===== config.mk =====
export PLATFORM = asap7
export DESIGN_NAME = v1_reg_queue_ctrl
export DESIGN_NICKNAME = d
export VERILOG_FILES = /design/src/rtl/v1_reg_queue_ctrl.sv
export SDC_FILE = /design/constraint.sdc
export NUM_CORES = 1
export LEC_CHECK = 0
export ABC_AREA = 0
export BUFFER_PORTS_ARGS = -buffer_cell BUFx2_ASAP7_75t_R
export CAP_MARGIN = 5
export CORE_AREA = 1 1 10.2 10.4
export CORNER = TC
export DETAILED_ROUTE_END_ITERATION = 10
export DIE_AREA = 0 0 11.2 11.4
export GPL_TIMING_DRIVEN = 0
export PLACE_DENSITY = 0.5
export SYNTH_ARGS = -nofsm -noshare
export SYNTH_HDL_FRONTEND = slang
export SYNTH_SLANG_ARGS = --single-unit

===== constraint.sdc =====
# times in ps, capacitances in fF
create_clock -name clk -period 1038 [get_ports clk]
set_input_delay 311.4 -clock clk [delete_from_list [all_inputs] [get_ports clk]]
set_output_delay 311.4 -clock clk [all_outputs]
set_load 2 [all_outputs]

===== src/rtl/v1_reg_queue_ctrl.sv =====
// Occupancy and enqueue/dequeue handshake control for a shift-register FIFO datapath.
// The oldest entry always sits at index p_depth-1; this block only steers loads and shifts.
module v1_reg_queue_ctrl_chk #(
    parameter int p_depth    = 32,
    parameter int p_cntwidth = $clog2(p_depth + 1)
) (
    input logic                  clk,
    input logic                  rst,
    input logic [p_cntwidth-1:0] count
);
    a_count_bound: assert property (@(posedge clk) disable iff (rst) count <= p_cntwidth'(p_depth));
endmodule

module v1_reg_queue_ctrl #(
    parameter int p_depth    = 32,
    parameter int p_idwidth  = $clog2(p_depth),
    parameter int p_cntwidth = $clog2(p_depth + 1)
) (
    input  logic                  clk,
    input  logic                  rst,
    input  logic                  enq_val,
    output logic                  enq_rdy,
    output logic                  deq_val,
    input  logic                  deq_rdy,
    input  logic                  flush,
    output logic                  wr_data  [p_depth],
    output logic                  shift_en [p_depth],
    output logic [p_cntwidth-1:0] count,
    output logic                  full,
    output logic                  empty
);
    localparam logic [p_cntwidth-1:0] lp_full = p_cntwidth'(p_depth);
    localparam logic [p_cntwidth-1:0] lp_one  = p_cntwidth'(1);
    localparam logic [p_cntwidth-1:0] lp_zero = {p_cntwidth{1'b0}};

    logic [p_cntwidth-1:0] count_q;
    logic [p_cntwidth-1:0] count_d;
    logic                  enq_fire_s;
    logic                  deq_fire_s;
    logic                  wr_en_s;
    logic                  shift_on_s;
    logic [p_idwidth-1:0]  wr_idx_s;
    int                    shift_lo_s;

    // Occupancy register; reset drops any in-flight transaction immediately.
    always_ff @(posedge clk or posedge rst) begin
        if (rst) begin
            count_q <= lp_zero;
        end else begin
            count_q <= count_d;
        end
    end

    assign full       = (count_q == lp_full);
    assign empty      = (count_q == lp_zero);
    assign enq_rdy    = !full && !rst;
    assign deq_val    = !empty && !rst;
    assign enq_fire_s = enq_val && enq_rdy && !flush;
    assign deq_fire_s = deq_val && deq_rdy && !flush;
    assign count      = count_q;
    // Lowest index that shifts on a dequeue; the head slot itself just gets overwritten.
    assign shift_lo_s = p_depth - int'(count_q) + 1;

    // Next occupancy and which single register (if any) loads the write bus.
    always_comb begin
        count_d    = count_q;
        wr_en_s    = 1'b0;
        shift_on_s = 1'b0;
        wr_idx_s   = {p_idwidth{1'b0}};
        if (flush) begin
            count_d = lp_zero;
        end else begin
            case ({enq_fire_s, deq_fire_s})
                2'b10: begin
                    wr_en_s  = 1'b1;
                    wr_idx_s = p_idwidth'(p_depth - 1 - int'(count_q));
                    count_d  = count_q + lp_one;
                end
                2'b01: begin
                    shift_on_s = 1'b1;
                    count_d    = count_q - lp_one;
                end
                2'b11: begin
                    // The valid region slides up by one, so the new tail lands one slot higher.
                    shift_on_s = 1'b1;
                    wr_en_s    = 1'b1;
                    wr_idx_s   = p_idwidth'(p_depth - int'(count_q));
                end
                default: begin
                    count_d = count_q;
                end
            endcase
        end
    end

    // Expand the load index and shift window into per-register enables.
    always_comb begin
        for (int i = 0; i < p_depth; i++) begin
            wr_data[i]  = wr_en_s && (wr_idx_s == p_idwidth'(i));
            shift_en[i] = shift_on_s && (i >= shift_lo_s);
        end
    end

    v1_reg_queue_ctrl_chk #(
        .p_depth   (p_depth),
        .p_cntwidth(p_cntwidth)
    ) u_chk (
        .clk  (clk),
        .rst  (rst),
        .count(count_q)
    );
endmodule


## Word level (Yosys, flattened, before mapping)

Cells that the tools add are included.

- $add $sub $neg: 5
- Magnitude comparators: 32
- Equal/unequal tests: 35
- Mux-type cells: 8
- Reduce and logical (&&, ||, !) cells: 79

Operators by type and width:

| kind | count |
|---|---|
| $ge A6 B32 Y1 const A | 16 |
| $ge A5 B32 Y1 const A | 8 |
| $ge A4 B32 Y1 const A | 4 |
| $eq A5 B5 Y1 const B | 16 |
| $logic_and A1 B1 Y1 | 70 |
| $ge A3 B32 Y1 const A | 2 |
| $eq A5 B4 Y1 const B | 8 |
| $add A32 B2 Y32 const B | 1 |
| $ge A1 B32 Y1 const A | 1 |
| $ge A2 B32 Y1 const A | 1 |
| $eq A5 B3 Y1 const B | 4 |
| $pmux W6 S2 | 1 |
| $eq A5 B2 Y1 const B | 2 |
| $pmux W5 S2 | 1 |
| $sub A6 B6 Y7 const A | 1 |
| $add A6 B1 Y6 const B | 1 |
| $eq A6 B6 Y1 const B | 1 |
| $logic_not A6 Y1 | 1 |
| $mux W6 | 1 |
| $sub A6 B1 Y6 const B | 1 |
| $eq A5 B1 Y1 const B | 1 |
| $logic_not A5 Y1 | 1 |
| $mux W5 | 1 |
| $sub A5 B5 Y5 const A | 1 |
| 6 further kinds | 14 |

- Register bits: 6
- Input port bits: 5
- Output and inout bits: 74
- Word-level logic and storage cells: 160

## Logic depth before layout (Yosys ltp)

Gate-level depths: netlist (run 1).

- Depth after elaboration: 10
- Gate-level depth with buffers: 12
- Depth with buffers taken out: 10

## Worst setup path before layout (run 1)

OpenSTA, ideal clock, no wires.

- Kind: input to output
- From: input port flush
- To: output port wr_data[0] (netlist bit)
- Arrival time: 532.2 ps
- Setup slack: 194.4 ps
- Cell stages on the path: 7
- Path buffers: 2
- Cell sequence: BUFx4f OR2x2 AO211x2 BUFx6f OR3x2 AOI221x1 AND3x2

RTL lines:

| element | RTL line | RTL |
|---|---|---|
| start, declared | 25 | `input logic flush,` |
| end, declared | 26 | `output logic wr_data [p_depth],` |

==> impl_results.md, run 1 <==
- Top-area cell type share of the netlist area: 9.35%
- Top flop regs: count: 6 flops
- Largest net degree at the start of global routing: 11
- Core area: 83.8 um^2
- Slew @ Worst Pin: ~110 ps
- CTS tree: built
- NetSw: between 0.07 and 0.08 mW
- Total GRT Usage: under 10%
- Die ar.: 128 um^2
- Vias: 2506
- CTS buffer count: 3
- CP max FO: 10
- Most frequent cells in the layout: 87 x BUFx2, 20 x NAND2x1, 20 x AND3x1
- CTS resizes: 0
- CP Class: primary input to output pin
- Post-synthesis sequential area ratio: 9.35%
- Yosys reg bits: 6
- Clock Sinks: 6
- Post-Syn Instances: between 200 and 250
- Reg2reg setup slack: about 590 ps
- CP Capture Type: output pin
- GPL Wtd Cong: around 0.56
- Pwr dens: 4610 nW/um^2
- Yosys cell types: 41
- Sum Neg Setup Slack: 0 ps
- Mapped Area: 24.3 um^2
- Int Pwr: 0.0695 mW
- Max H-tree Level: 1
- Commonest non-fill, non-tap cell in the layout: BUFx2
- DP Worst Slack: ~160 ps
- Vias in the first global route: 2209
- Clk Latency, worst-skew pair: 36 ps
- Min Tclk post-route: 883 ps
- Critical R2R Capture: count[4]
- Combinational Power Share: between 80 and 90%
- Top post-synthesis cells by area: DFFASRHQNx1 9.3%, AND3x1 7.2%, NAND2x1 7.2%
- Most flops, register: count
- Die Span Y: roughly 11 um
- Area growth, synth to finish: 33.0%
- Drt pass-1 iters: 4
- Sequential power share: 8.8%
- First-pass GRT wire length: about 1100 um
- Layout Nets: 315
- Drc violations: 0
- Wire length on M3: 334 um
- Hold buffer count at cts: 0
- Post-route ant nets: 0
- Vias/cell: 6.68
- CP endpoint: wr_data[10]
- Pleak: around 33 nW
- Count of buffers from port buffering: 77
- Drt first-iter violations: 35
- Root buffer cell: BUFx2
- Clock Tree Buf Depth: 2
- Element type at the critical path start: primary input
- WP data required: 727 ps
- Period utilization: a little under nine tenths
- Die width: approximately 11 um
- Antenna diodes: 0
- RSZ-0062 raised after global routing: false
- Post-CTS Setup Repair Bufs: 0
- Arrival @ worst endpoint: 572 ps
- Final Hold Viols: 0
- Routed wire length: 756 um
- Site Rows: 34
- Clock Pin Slew Worst Setup and Hold Paths: 13 ps
- Sw Share: 53.4%
- Total gr overflow: 0
- Wire length on M2: 331 um
- Flip-flop count of the largest register after layout: 6
- HP Class: flip-flop to flip-flop
- Launch point of the worst reg-to-reg path: count[1]
- Outcome: complete, no violations
- Avg Synthesized Cell Area: 0.110 um^2
- MaxCap Viol Count: 0
- Max frequency: 1.13 GHz
- M4 Routed Length: 64 um
- Starting density of the core: 29.0%
- R2R depth: 11
- Final setup margin: 155 ps
- Synth area leader: DFFASRHQNx1
- Wire length per cell: 2.02 um
- Setup Skew: between 1 and 1.5 ps
- Detailed Place HPWL: about 610 um
- Critical path origin: flush
- I/O pins: between 70 and 80
- Final Setup Violations: 0
- Total power draw: 0.149 mW
- Share of post-route cells with drive strength above 1: between 50% and 60%
- Yosys warning count: 1
- Clock share of power: about 3.6%
- Rel. slew slack: 65.8%
- Max-slew violations: 0
- Maximum VDD drop: slightly below 0.8 mV
-- power by group through the flow --
stage | Combinational, mW | Sequential, mW | Clock, mW
CTS | 0.131 | 0.0131 | 0.00562
global placement | 0.131 | 0.0132 | 0
detailed placement | 0.131 | 0.0132 | 0
finish | 0.131 | 0.0131 | 0.00542
floorplan | 0.105 | 0.0128 | 0
global route | 0.137 | 0.0133 | 0.00595
-- area by class of cell --
type	count	area, um^2
tie	6	0.262
inverter	16	0.758
fill	499	51.4
timing repair buffer	77	5.61
clock buffer	3	0.219
sequential	6	2.27
buffer	18	1.82
multi-input combinational	181	19.4
tap	68	1.98
-- Yosys cell counts --
cell type    count
OA21x2          16
BUFx3            3
INVx2            2
OA22x2           1
AO211x2          1
BUFx2            7
AND3x4           3
OR5x1            1
OR3x2            1
INVx1           13
AO21x1          15
AOI221x1         1
AND3x1          20
AND3x2           9
FAx1             1
AOI211x1         2
OR4x1            5
TIEHIx1          1
OA33x2           1
OR2x2            4
BUFx4f           4
AOI21x1          3
AO22x1           2
INVx3            1
NOR3x2           1
OA31x2           3
BUFx6f           4
AO21x2           1
OA211x2          1
AND4x1          16
XOR2x2           1
OR3x1            6
AO221x1          3
OAI21x1          6
NOR2x1          10
AND5x2           1
NAND2x1         20
DFFASRHQNx1      6
AO32x1           2
XNOR2x2          5
AND2x2          19
-- critical path, stage by stage --
cell      delay (ps)
BUFx4f            20
OR2x2             31
AO211x2           30
BUFx6f            23
OR3x2             42
AOI221x1          50
AND3x2            38
BUFx2             21
-- metrics by stage --
step                      cells  util, %  hold slack, ps  area, um^2
after global placement      372     38.4            93.6        32.1
after global routing        375     38.6            98.6        32.4
after detailed placement    372     38.4            93.9        32.1
final                       375     38.6            94.2        32.4
after floorplan             227        -            90.0        24.6
after CTS                   375     38.6            94.0        32.4
-- metal layers --
layer,global-route usage (%),vias up,share of wire [%]
M1,-,963,-
M2,17.5,1347,44
M3,12.4,154,44
M4,1.30,42,8.5
M5,1.85,0,3.3
M6,0,0,0
M7,0,-,0
-- how the worst min path moves through the flow --
| stage | startpoint | endpoint | cells after the start |
|---|---|---|---|
| after floorplan | count[1] | count[1] | 3 |
| after global placement | count[1] | count[1] | 3 |
| after detailed placement | count[1] | count[1] | 3 |
| after CTS | count[1] | count[1] | 3 |
| after global routing | count[1] | count[1] | 3 |
| final | count[1] | count[1] | 3 |
-- cells by family (layout without fill, tap and decap cells) --
logic type	Yosys count	in the layout	share of synthesized area [%]
buffers and inverters	34	114	10.6
adder cells (fa/ha/maj)	1	1	0.839
other	1	6	0.180
XOR/XNOR	6	6	3.95
flip-flops	6	6	9.35
AO/OA/AOI/OAI	58	58	28.3
AND/OR/NAND/NOR	116	116	46.8
Power figures use the tool's default switching activity.
==> inputs of run 2 (changes only) <==
- CORE_AREA: 1 1 10.2 10.4 -> 1 1 7.9 8.1
- DIE_AREA: 0 0 11.2 11.4 -> 0 0 8.9 9.1
- PLACE_DENSITY: 0.5 -> 0.81
==> run 2 against run 1 <==
Net effect: combinational power about the same; clock-buffer cell count stayed put; via count shrank 0.80%; worst hold slack got worse by 0.27 ps; critical path depth stayed put; clock skew decreased by 0.061 ps; maximum frequency increased by 0.19%; die area shrank 37%; global-route usage grew 3.5 points; critical path type unchanged; critical endpoint is now wr_data[11]; highest routed layer unchanged.
==> impl_results.md, run 2 (same netlist as run 1, synthesis figures left out) <==
- Outcome: complete, no violations
- CTS resizes: 0 (unchanged)
- Post-CTS Setup Repair Bufs: 0 (unchanged)
- Post-route ant nets: 0 (unchanged)
- CP Capture Type: output pin
- Top layer reached by signal wires: M5
- Sequence of cells on the critical path: BUFx4f > OR2x2 > AO211x2 > BUFx6f > OR3x2 > AOI221x1 > AND3x2 > BUFx2
- Routed wire length: 674 um (-11%)
- Vias in the first global route: 2289 (+3.6%)
- Flip-flop count of the largest register after layout: 6 (unchanged)
- Max frequency: 1.13 GHz (+0.19%)
- Setup Skew: 1.37 ps (-0.0611 ps)
- Critical-path top delay cell: AOI221x1
- Final Setup Violations: 0 (unchanged)
- Top flop regs: count: 6 flops
- Element type at the critical path start: primary input
- Die Span Y: 9.10 um (-20%)
- RSZ-0062 raised after global routing: false
- Total gr overflow: 0 (unchanged)
- M4 Routed Length: 74 um (+16%)
- Clock Tree Buf Depth: 2 (unchanged)
- Largest net degree at the start of global routing: 11 (unchanged)
- WP data required: 727 ps (about the same)
- MaxCap Viol Count: 0 (unchanged)
- CP max FO: 10 (unchanged)
- Period utilization: 84.9% (-0.16 points)
- Pwr dens: 4640 nW/um^2 (+0.68%)
- First-pass GRT wire length: 1070 um (-6.2%)
- CTS tree: built
- Min Tclk post-route: 881 ps (-1.70 ps)
- CTS buffer count: 3 (unchanged)
- Clock Sinks: 6 (unchanged)
- Die width: 8.90 um (-21%)
- Vias/cell: 6.92 (+3.6%)
- Commonest non-fill, non-tap cell in the layout: BUFx2
- Site Rows: 26 (-24%)
- Wire length on M2: 214 um (-35%)
- Count of buffers from port buffering: 77 (unchanged)
- Util after Layout: 66.3% (+28 points)
- Arrival @ worst endpoint: 570 ps (-2 ps)
- I/O pins: 79 (unchanged)
- Detailed Place HPWL: 555 um (-8.9%)
- Total power draw: 0.148 mW (-0.77%)
- Clock Pin Slew Worst Setup and Hold Paths: 12 ps (about the same)
- CP peak stage delay: 47 ps (-3 ps)
- Layout Nets: 315 (unchanged)
- Final Hold Viols: 0 (unchanged)
- Antenna diodes: 0 (unchanged)
- Root buffer cell: BUFx2
- Max H-tree Level: 1 (unchanged)
- Drt first-iter violations: 70 (+100%)
- Maximum VDD drop: 1.01 mV (+28%)
- Vias: 2486 (-0.80%)
- Sum Neg Setup Slack: 0 ps (unchanged)
- CP Class: primary input to output pin
- Die ar.: 81.0 um^2 (-37%)
- Rel. slew slack: 66.4% (+0.67 points)
- GPL Wtd Cong: 0.512 (-8.0%)
- Clk Latency, worst-skew pair: 35 ps (about the same)
- Drc violations: 0 (unchanged)
- Most frequent cells in the layout: 87 x BUFx2, 20 x NAND2x1, 20 x AND3x1
- Core area: 48.1 um^2 (-43%)
- Final hold slack: 93.9 ps (-0.269 ps)
- Max-slew violations: 0 (unchanged)
- Total GRT Usage: 10.3% (+3.5 points)
- HP Class: flip-flop to flip-flop
- Pleak: 32.6 nW (unchanged)
- Wire length per cell: 1.88 um (-6.9%)
- Share of post-route cells with drive strength above 1: 55.0% (unchanged)
- Most flops, register: count
- Wire length on M3: 354 um (+6.0%)
- Slew @ Worst Pin: 107 ps (-2.13 ps)
- Hold buffer count at cts: 0 (unchanged)
- Drt pass-1 iters: 4 (unchanged)
- Area growth, synth to finish: 31.1%
- Starting density of the core: 50.5% (+21 points)
## run 2: cell counts in the layout (fill, tap and decap cells not counted)
Identical to the previous run, type by type.
## run 2: layout make-up
| class | instances | area (um^2) |
|---|---|---|
| Sequential cell | 6 | 2.27 |
| Buffer | 18 | 1.82 |
| Fill cell | 322 | 16.2 |
| Multi-Input combinational cell | 181 | 19.4 |
| Clock buffer | 3 | 0.219 |
| Tap cell | 52 | 1.52 |
| Timing Repair Buffer | 77 | 5.61 |
| Tie cell | 6 | 0.262 |
| Inverter | 16 | 0.758 |
## run 2: layer usage
| layer | global-route usage [%] | vias to the layer above |
|---|---|---|
| M2 | 21.3 | 1289 |
| M7 | 0 | - |
| M1 | - | 963 |
| M5 | 2.99 | 0 |
| M4 | 1.85 | 41 |
| M3 | 23.0 | 193 |
| M6 | 0 | 0 |
## run 2: path summary, 6_finish.rpt
kind	slack, ps	cells past startpoint	startpoint	endpoint
min reg2reg	94	3	count[1]	count[1]
max reg2reg	587	11	count[1]	count[4]
min	94	3	count[1]	count[1]
max in group asynchronous	729	2	rst	count[4]
max	157	8	flush	wr_data[11]
min in group asynchronous	292	2	rst	count[3]
## run 2: worst max-delay path: cells and delay by family
family          cells  cell delay (ps)
buf+inv             3               65
simple gates        3              112
compound gates      2               77
## run 2: report_power, final
group / switching [mW] / internal, mW
logic: 0.0724 / 0.0570
clock network: 0.00233 / 0.00292
registers: 0.00382 / 0.00958
total: 0.0786 / 0.0695
## run 2: stage by stage
stage,cell area (um^2),std cells,setup slack (ps)
after floorplan,24.6,227,194
after global placement,31.7,356,160
after detailed placement,31.7,356,157
after CTS,31.9,359,157
after global routing,31.9,359,147
final,31.9,359,157
==> inputs of run 3 (changes only) <==
- ABC_AREA: 0 -> 1
- CORE_AREA: 1 1 7.9 8.1 -> 1 1 8.7 8.9
- DIE_AREA: 0 0 8.9 9.1 -> 0 0 9.7 9.9
- PLACE_DENSITY: 0.81 -> 0.73
- clock period: 1038 -> 730 ps (I/O delays scaled with it)
==> run 3 against run 2 <==
Net effect: die area rose by 19%; clock power increased by 45%; clock skew rose by 0.45 ps; sequential share of layout area shrank 0.48 points; final cell count up 6.7%; register-to-register slack worse by 230 ps; non-clock buffer count fell by 5; final area grew 7.2%.
==> impl_results.md, run 3 <==
- Die width: 9.70 um (+9.0%)
- CP max FO: 10 (unchanged)
- Final hold slack: 96.2 ps (+2.26 ps)
- Max H-tree Level: 1 (unchanged)
- Final Hold Viols: 0 (unchanged)
- Top post-synthesis cells by area: AND2x2 11%, NOR3x1 10%, NOR2x1 9.7%
- Flip-flop count of the largest register after layout: 6 (unchanged)
- Avg Synthesized Cell Area: 0.109 um^2 (-0.55%)
- Mapped Area: 26.1 um^2 (+7.1%)
- Wire length on M2: 229 um (+7.0%)
- Drt first-iter violations: 2 (-97%)
- Drt pass-1 iters: 3 (-1)
- Count of buffers from port buffering: 78 (+1.3%)
- Area of the multi-input gates: 21.1 um^2 (+8.8%)
- Yosys cell types: 31 (-24%)
- Layout Nets: 335 (+6.3%)
- Top-area cell type share of the netlist area: 10.7% (+1.4 points)
- Wire length per cell: 1.48 um (-21%)
- Total gr overflow: 0 (unchanged)
- Max-slew violations: 0 (unchanged)
- Rel. slew slack: 69.1% (+2.7 points)
- Period utilization: 98.4%
- Post-route ant nets: 0 (unchanged)
- Post-Syn Instances: 239 (+7.7%)
- MaxCap Viol Count: 0 (unchanged)
- Starting density of the core: 44.9% (-5.6 points)
- Non-Filler Instances: 383 (+6.7%)
- Most frequent cells in the layout: 83 x BUFx2, 32 x AND2x2, 29 x NOR2x1
- Number of fillers in the final layout: 359 (+11%)
- Site Rows: 28 (+7.7%)
- Ys async rst share: 100% (unchanged)
- Hold buffer count at cts: 0 (unchanged)
- Die ar.: 96.0 um^2 (+19%)
- Root buffer cell: BUFx2
- Antenna diodes: 0 (unchanged)
- Element type at the critical path start: primary input
- Top Usage Layer GRT: M2
- Share of post-route cells with drive strength above 1: 51.7% (-3.4 points)
- GR M3 Demand/Resource: 14.0% (-9.0 points)
- Total GRT Usage: 7.11% (-3.1 points)
- Register area: 2.27 um^2 (unchanged)
- Drc violations: 0 (unchanged)
- Maximum VDD drop: 0.474 mV (-53%)
- CTS buffer count: 3 (unchanged)
- Pleak: 35.9 nW (+10%)
- Synth cell count leaders: 32 x AND2x2, 29 x NOR2x1, 26 x INVx1, 21 x NAND2x1, 17 x NOR3x1
- Total power draw: 0.0835 mW (-44%)
- Setup Skew: 1.82 ps (+0.446 ps)
- Largest net degree at the start of global routing: 11 (unchanged)
- Die Span Y: 9.90 um (+8.8%)
- Commonest non-fill, non-tap cell in the layout: BUFx2
- M2 Usage GRT: 16.3% (-5.0 points)
- Util after Layout: 59.0% (-7.3 points)
- Wire length on M3: 266 um (-25%)
- M4 Routed Length: 53 um (-28%)
- Outcome: complete, no violations
- Placed cells: 378 (+6.2%)
- Final Setup Violations: 0 (unchanged)
- Routed wire length: 568 um (-16%)
- Slew @ Worst Pin: 98.9 ps (-8.52 ps)
- Clock Pin Slew Worst Setup and Hold Paths: 12 ps (about the same)
- Count leader, synth: AND2x2
- CP Class: primary input to output pin
- First-pass GRT wire length: 927 um (-14%)
- Post-synthesis sequential area ratio: 8.73% (-0.62 points)
- I/O pins: 79 (unchanged)
- Top flop regs: count: 6 flops
- Vias: 2224 (-11%)
- Detailed Place HPWL: 497 um (-11%)
- GPL Wtd Cong: 0.533 (+4.2%)
- Pwr dens: 2440 nW/um^2 (-47%)
- Vias/cell: 5.81 (-16%)
- Most common flop cell mapped by yosys: DFFASRHQNx1
- Max frequency: 1.39 GHz
- Clock Tree Buf Depth: 2 (unchanged)
- Clock Sinks: 6 (unchanged)
- Area growth, synth to finish: 31.3%
- CTS tree: built
- Global Route M4 Usage: 2.44% (+0.59 points)
- Arrival @ worst endpoint: 499 ps (-71 ps)
- Min Tclk post-route: just over 700 ps
- Synth area leader: AND2x2
- Most flops, register: count
- Core area: 58.0 um^2 (+20%)
- Clk Latency, worst-skew pair: 36 ps (about the same)
- Sum Neg Setup Slack: 0 ps (unchanged)
- Yosys reg bits: 6 (unchanged)
- CP Capture Type: output pin
- WP data required: 511 ps (-216 ps)
- Vias in the first global route: 2031 (-11%)
- Yosys warning count: 1 (unchanged)
- HP Class: flip-flop to flip-flop
## run 3: cells by family (layout without fill, tap and decap cells)
| family | count (synthesis) | after routing | synth area share, % |
|---|---|---|---|
| and+or+nand+nor | 134 | 134 | 54.6 |
| adders and majority gates | 1 | 1 | 0.783 |
| AOI/OAI and AO/OA | 50 | 50 | 22.5 |
| buffers and inverters | 42 | 125 | 10.2 |
| DFF | 6 | 6 | 8.73 |
| xor gates and xnor gates | 5 | 5 | 3.08 |
| other | 1 | 6 | 0.168 |
## run 3: area by class of cell
class	instances	area share (%)
inverter	32	4.56
multi-input combinational	190	61.8
tap	56	4.77
timing repair buffer	80	17.3
buffer	10	3.50
tie	6	0.767
sequential	6	6.65
clock buffer	3	0.639
## run 3: through the flow
step	worst slack, ps	area (um^2)
3_3_place_gp	-14.8	33.6
5_1_grt	-0.677	34.2
3_5_place_dp	-14.8	33.6
2_1_floorplan	43.2	26.3
6_report	11.6	34.2
4_1_cts	0.678	34.0
## run 3: path summary, 6_finish.rpt
kind / cells after the start / slack (ps) / to / startpoint
max reg2reg: 12 / 353 / count[4] / count[1]
min: 2 / 96 / count[1] / count[0]
max: 12 / 12 / wr_data[16] / flush
max in group asynchronous: 2 / 510 / count[1] / rst
min in group asynchronous: 2 / 202 / count[4] / rst
min reg2reg: 2 / 96 / count[1] / count[0]
## run 3: layer usage
layer	share of wire (%)	vias up
M1	-	934
M2	40	1132
M3	47	124
M4	9.3	34
M5	3.3	0
M6	0	0
M7	0	-
## run 3: what timing repair did
action	in CTS	in global routing
pin swaps	1	3
resized for setup	2	4
setup endpoints to repair	30	28
setup buffers	1	1
gates cloned	0	0
## run 3: report_power, final
part | switching (mW) | internal, mW | leakage, nW
Combinational | 0.0426 | 0.0253 | 34.9
Clock | 0.00343 | 0.00416 | 0.205
Sequential | 0.000880 | 0.00711 | 0.868
## run 3: critical path, cell delays in order
cell and delay, ps:
BUFx2 15, INVx1 16, NAND2x1 16, AOI211x1 18, BUFx4f 34, NOR2x2 26, AOI22x1 23, BUFx4f 32
AND2x4 31, INVx3 20, NOR3x1 17, BUFx2 24
